$ cat src/rtl/fifo_rd_stream_pkg.sv
// Shared constants and elaboration helpers for the fifo read-stream adapter.
package fifo_rd_stream_pkg;

  localparam int STATS_CNT_W = 32;

  function automatic int clog2(input int value);
    int r;
    r = 0;
    while ((1 << r) < value) r++;
    return r;
  endfunction

endpackage

$ cat src/rtl/fifo_rd_stream_buf.sv
// Circular skid storage for fifo_rd_stream: explicit-wrap pointers (any depth >= 2)
// and an occupancy count that stays put on a simultaneous write and read.
module fifo_rd_stream_buf
  import fifo_rd_stream_pkg::*;
#(
  parameter int data_word_size_g = 8,
  parameter int buf_depth_g      = 3,
  localparam int PTR_W = (clog2(buf_depth_g) < 1) ? 1 : clog2(buf_depth_g),
  localparam int CNT_W = clog2(buf_depth_g + 1)
) (
  input  logic                        clk_i,
  input  logic                        rst_i,
  input  logic                        wr_en_i,
  input  logic [data_word_size_g-1:0] wr_data_i,
  input  logic                        rd_en_i,
  output logic [data_word_size_g-1:0] rd_data_o,
  output logic [CNT_W-1:0]            count_o
);

  logic [data_word_size_g-1:0] mem_q [buf_depth_g];
  logic [PTR_W-1:0]            wr_ptr_q, rd_ptr_q;
  logic [CNT_W-1:0]            count_q, count_d;

  function automatic logic [PTR_W-1:0] ptr_inc(input logic [PTR_W-1:0] p);
    return (p == PTR_W'(buf_depth_g - 1)) ? '0 : p + PTR_W'(1);
  endfunction

  always_comb begin
    count_d = count_q;
    if (wr_en_i && !rd_en_i) begin
      count_d = count_q + CNT_W'(1);
    end else if (!wr_en_i && rd_en_i) begin
      count_d = count_q - CNT_W'(1);
    end
  end

  always_ff @(posedge clk_i or negedge rst_i) begin
    if (!rst_i) begin
      for (int i = 0; i < buf_depth_g; i++) mem_q[i] <= '0;
      wr_ptr_q <= '0;
      rd_ptr_q <= '0;
      count_q  <= '0;
    end else begin
      if (wr_en_i) begin
        mem_q[wr_ptr_q] <= wr_data_i;
        wr_ptr_q        <= ptr_inc(wr_ptr_q);
      end
      if (rd_en_i) begin
        rd_ptr_q <= ptr_inc(rd_ptr_q);
      end
      count_q <= count_d;
    end
  end

  assign rd_data_o = mem_q[rd_ptr_q];
  assign count_o   = count_q;

  // The pop credit rule should make a write into a full buffer unreachable.
  a_no_overflow: assert property (@(posedge clk_i) disable iff (!rst_i)
    wr_en_i |-> (count_q != CNT_W'(buf_depth_g)));

endmodule

$ cat src/rtl/fifo_rd_stream.sv
// Fifo pop interface -> valid/ready stream adapter with credit-based prefetch.
// Optional FIFO_RD_STREAM_STATS_EN adds transfer and stall counters.
module fifo_rd_stream
  import fifo_rd_stream_pkg::*;
#(
  parameter int data_word_size_g = 8,
  parameter int buf_depth_g      = 3
) (
  input  logic                        clk_i,
  input  logic                        rst_i,
  input  logic                        clk_en_i,
  input  logic                        fifo_empty_i,
  input  logic [data_word_size_g-1:0] fifo_data_i,
  output logic                        fifo_r_en_o,
  output logic [data_word_size_g-1:0] m_data_o,
  output logic                        m_valid_o,
  input  logic                        m_ready_i
`ifdef FIFO_RD_STREAM_STATS_EN
  ,
  output logic [STATS_CNT_W-1:0]      xfer_count_o,
  output logic [STATS_CNT_W-1:0]      stall_count_o
`endif
);

  localparam int CNT_W = clog2(buf_depth_g + 1);

  logic             inflight_q, inflight_d;
  logic [CNT_W-1:0] count;
  logic [CNT_W:0]   credit_used;
  logic             pop, capture, xfer;

  // Credits cover both stored and in-flight words, so m_ready_i never reaches the pop.
  assign credit_used = {1'b0, count} + (CNT_W + 1)'(inflight_q);
  assign pop         = rst_i & clk_en_i & ~fifo_empty_i
                       & (credit_used < (CNT_W + 1)'(buf_depth_g));
  assign capture     = clk_en_i & inflight_q;
  assign m_valid_o   = (count != '0);
  assign xfer        = clk_en_i & m_valid_o & m_ready_i;
  assign fifo_r_en_o = pop;

  always_comb begin
    inflight_d = inflight_q;
    if (clk_en_i) begin
      inflight_d = pop;
    end
  end

  always_ff @(posedge clk_i or negedge rst_i) begin
    if (!rst_i) begin
      inflight_q <= 1'b0;
    end else begin
      inflight_q <= inflight_d;
    end
  end

  fifo_rd_stream_buf #(
    .data_word_size_g(data_word_size_g),
    .buf_depth_g     (buf_depth_g)
  ) u_buf (
    .clk_i    (clk_i),
    .rst_i    (rst_i),
    .wr_en_i  (capture),
    .wr_data_i(fifo_data_i),
    .rd_en_i  (xfer),
    .rd_data_o(m_data_o),
    .count_o  (count)
  );

`ifdef FIFO_RD_STREAM_STATS_EN
  logic [STATS_CNT_W-1:0] xfer_cnt_q, xfer_cnt_d;
  logic [STATS_CNT_W-1:0] stall_cnt_q, stall_cnt_d;

  always_comb begin
    xfer_cnt_d  = xfer_cnt_q + STATS_CNT_W'(xfer);
    stall_cnt_d = stall_cnt_q + STATS_CNT_W'(clk_en_i & m_valid_o & ~m_ready_i);
  end

  always_ff @(posedge clk_i or negedge rst_i) begin
    if (!rst_i) begin
      xfer_cnt_q  <= '0;
      stall_cnt_q <= '0;
    end else begin
      xfer_cnt_q  <= xfer_cnt_d;
      stall_cnt_q <= stall_cnt_d;
    end
  end

  assign xfer_count_o  = xfer_cnt_q;
  assign stall_count_o = stall_cnt_q;
`endif

endmodule

$ cat config.mk
export PLATFORM = asap7
export DESIGN_NAME = fifo_rd_stream
export DESIGN_NICKNAME = d
export VERILOG_FILES = /design/src/rtl/fifo_rd_stream_pkg.sv /design/src/rtl/fifo_rd_stream_buf.sv /design/src/rtl/fifo_rd_stream.sv
export SDC_FILE = /design/constraint.sdc
export NUM_CORES = 1
export LEC_CHECK = 0
export BUFFER_PORTS_ARGS = -buffer_cell BUFx2_ASAP7_75t_R
export CELL_PAD_IN_SITES_DETAIL_PLACEMENT = 0
export CELL_PAD_IN_SITES_GLOBAL_PLACEMENT = 1
export CORE_ASPECT_RATIO = 0.6
export CORE_MARGIN = 1
export CORE_UTILIZATION = 40
export CORNER = TC
export DETAILED_ROUTE_END_ITERATION = 12
export PLACE_DENSITY = 0.77
export SYNTH_ARGS = -nofsm -noshare
export SYNTH_HDL_FRONTEND = slang
export SYNTH_SLANG_ARGS = --single-unit
$ cat constraint.sdc
# times in ps, capacitances in fF
create_clock -name clk_i -period 360 [get_ports clk_i]
set_input_delay 72 -clock clk_i [delete_from_list [all_inputs] [get_ports clk_i]]
set_output_delay 72 -clock clk_i [all_outputs]
set_load 2 [all_outputs]
==> results.cfg <==
[timing]
period_needed_ps = 347.0
worstMarginPinSlew_ps = 100.0
finalHoldViolations = 0
timing.hold.ws_ps = 42.91
period_share_pct = 96.38
rsz0062_at_grt = false
setup_violations = 0
setup_ws_ps = 13.03
slew_viol_final = 0
relSlewSlack_pct = 68.74
final.setup.tns_ps = 0
clock.fmax_ghz = 2.882
clock_skew_ps = 4.559

[critical_path]
crit_chain = BUFx6f -> NAND2x1 -> OA211x2 -> AO21x1 -> BUFx2
crit_type = flop to output port
reg2reg_from = u_buf.wr_ptr_q[0]$_DFFE_PN0P_
path_max_fanout = 13
arrival_ps = 275
start_kind = flop
cp-end-kind = output port
setup.worst_path.end = m_data_o[6]
startpoint = u_buf.rd_ptr_q[1]$_DFFE_PN0P_
ff2ff_path_depth = 3
critPathMaxStageDelay_ps = 96
worst_ep_required_time_ps = 288
slowest_stage = DFFASRHQNx1
reg2reg_slack_ps = 118
timing.rr.end = u_buf.mem_q[18]$_DFFE_PN0P_

[power]
p_leak_nw = 18.73
seq_power_share_pct = 38.7
irDropWorstVdd_mv = 6.797
p_sw_uw = 183.2
clkPwrFrac_pct = 14.2
combPwrFrac_pct = 47.2
intPower_uw = 305.8
p_sw_share_pct = 37.47
power_density_nw_per_um2 = 16450

[grt]
use_m2_pct = 16.05
first_global_vias = 1700
grt_use_total_pct = 6.394
grtUsagem3_pct = 11.06
grt_max_degree = 32
m4_usage_pct = 2.338
grt.busiest_layer = M2
overflow = 0
grt_pass1_wl_um = 809

[synth]
postSynthAreaPerCell_um2 = 0.1435
ys.flop_type = DFFASRHQNx1
synth_top_area_share_pct = 45.51
synth.area.top_cells = DFFASRHQNx1 (46%), AND5x1 (12%), AO21x2 (8.3%), INVx1 (5.1%), AO21x1 (4.4%)
synth_xor_area_share_pct = 0.6211
ys_seq_elements = 31
synth-seq-area-share_pct = 45.51
synth_async_sr_flop_share_pct = 100.0
synth_area_um2 = 25.82
synth_comb_area_leader = compound AO/OA/AOI/OAI gates
synth_simple_gate_area_share_pct = 19.48
synth-compound-area-share_pct = 21.63
synth_area_leader_cell = DFFASRHQNx1
ys_warn_count = 1
synth_cell_types = 28
synthCells = 180
synth.most_common_cell = DFFASRHQNx1
synthAdderAreaFrac_pct = 0
synth_commonest_cells = DFFASRHQNx1 (31), INVx1 (30), AND5x1 (26)

[die]
die_area_um2 = 101.7
io_pins = 23
initial_core_util_pct = 42.15
rows = 22
die_w_um = 12.37
fp.dieH_um = 8.223
coreArea_um2 = 61.27

[placed_design]
gp_congestion = 0.5000
place_ws_ps = 73.87
dp.cells = 266
io_buffers = 22
dpl.hpwl_um = 345.1
place_area_um2 = 28.94

[final_layout]
fin_cells = 274
final_area_um2 = 29.73
area_growth_pct = 15.13
nNetsFinal = 242
drive_gt1_share_pct = 33.48
antenna_cells = 0

[clock_tree]
postCtsHoldBufs = 0
clockBufferDepth = 2
clk_latency_ps = 50
cts-resized-gates = 0
cts_tree = built
cts.sinks = 31
cts.clk_slew.worst_paths_ps = 30
htreeDepth = 2
clock-root-buffer = BUFx2
postCtsSetupRepairBufs = 0
cts_buffers = 5

[detailed_routing]
first_iter_violations = 76
wire_per_inst_um = 1.836
via_per_inst = 7.029
vias = 1926
drt.antenna.violating_nets = 0
drt_first_pass_iters = 2
drc = 0
finalWirelength_um = 503

[status]
outcome = finished, final reports clean

[run]
maxCapViolations = 0

[worst_hold_path]
min_path_type = input pin to asynchronous set/reset pin
## power groups by stage
stage          combinational (mW)  clock [mW]  sequential, mW
2_1_floorplan               0.202           0           0.177
3_3_place_gp                0.231           0           0.193
3_5_place_dp                0.231           0           0.193
4_1_cts                     0.232      0.0701           0.190
5_1_grt                     0.244      0.0729           0.192
6_report                    0.231      0.0692           0.189
## cells in the final DEF (no fill, tap or decap), types with 2 or more instances in the layout
cell         instances
AND2x2               2
AND3x1               3
AND5x1              26
AO21x1              13
AO21x2              21
AOI21x1              3
BUFx2               28
BUFx3                5
BUFx8                2
DFFASRHQNx1         31
INVx1               30
INVx4                2
NAND2x1              8
OA211x2              8
OAI21x1              4
OR4x1                2
TIEHIx1             31
## stage by stage
stage | utilization [%] | power, mW
after floorplan | - | 0.3796
after global placement | 47.24 | 0.4235
after detailed placement | 47.24 | 0.4241
after CTS | 48.52 | 0.4918
after global routing | 48.52 | 0.5091
final | 48.52 | 0.4891
## routing by layer
metal  vias to the layer above  wire length [µm]  part of all wire [%]
M7                           -                 0                     0
M6                           0                 0                     0
M5                           0                18                   3.6
M4                          22                57                    11
M3                         140               215                    43
M2                        1053               212                    42
M1                         711                 -                     -
## flip-flops by register name (all words and copies together) (netlist names)
name,count
u_buf.wr_ptr_q,2
u_buf.count_o,2
inflight_q,1
u_buf.rd_ptr_q,2
u_buf.mem_q,24
## worst min path at each step
stage / end / startpoint
floorplan: inflight_q$_DFFE_PN0P_ / rst_i
global placement: u_buf.mem_q[11]$_DFFE_PN0P_ / u_buf.mem_q[11]$_DFFE_PN0P_
detailed placement: u_buf.mem_q[11]$_DFFE_PN0P_ / u_buf.mem_q[11]$_DFFE_PN0P_
CTS: inflight_q$_DFFE_PN0P_ / rst_i
global route: inflight_q$_DFFE_PN0P_ / rst_i
finish: inflight_q$_DFFE_PN0P_ / rst_i
## worst max-delay path: cells and delay by family, from the launching register on
| kind | cells | cell delay (ps) |
|---|---|---|
| and+or+nand+nor | 1 | 10 |
| AOI/OAI and AO/OA | 2 | 58 |
| DFF | 1 | 96 |
| buffers and inverters | 2 | 59 |
## logic make-up after synthesis
kind of cell              after synthesis
DFF                                    31
AOI/OAI and AO/OA                      52
and+or+nand+nor                        46
xor gates and xnor gates                1
other                                   1
buffers and inverters                  49
## final cells by class
| class | count | area (µm²) |
|---|---|---|
| multi-input combinational | 99 | 10.77 |
| timing repair buffer | 28 | 2.187 |
| sequential | 31 | 11.75 |
| fill | 345 | 31.54 |
| tap | 44 | 1.283 |
| clock buffer | 8 | 0.7873 |
| inverter | 33 | 1.589 |
| tie | 31 | 1.356 |
(Power assumes the default switching activity.)
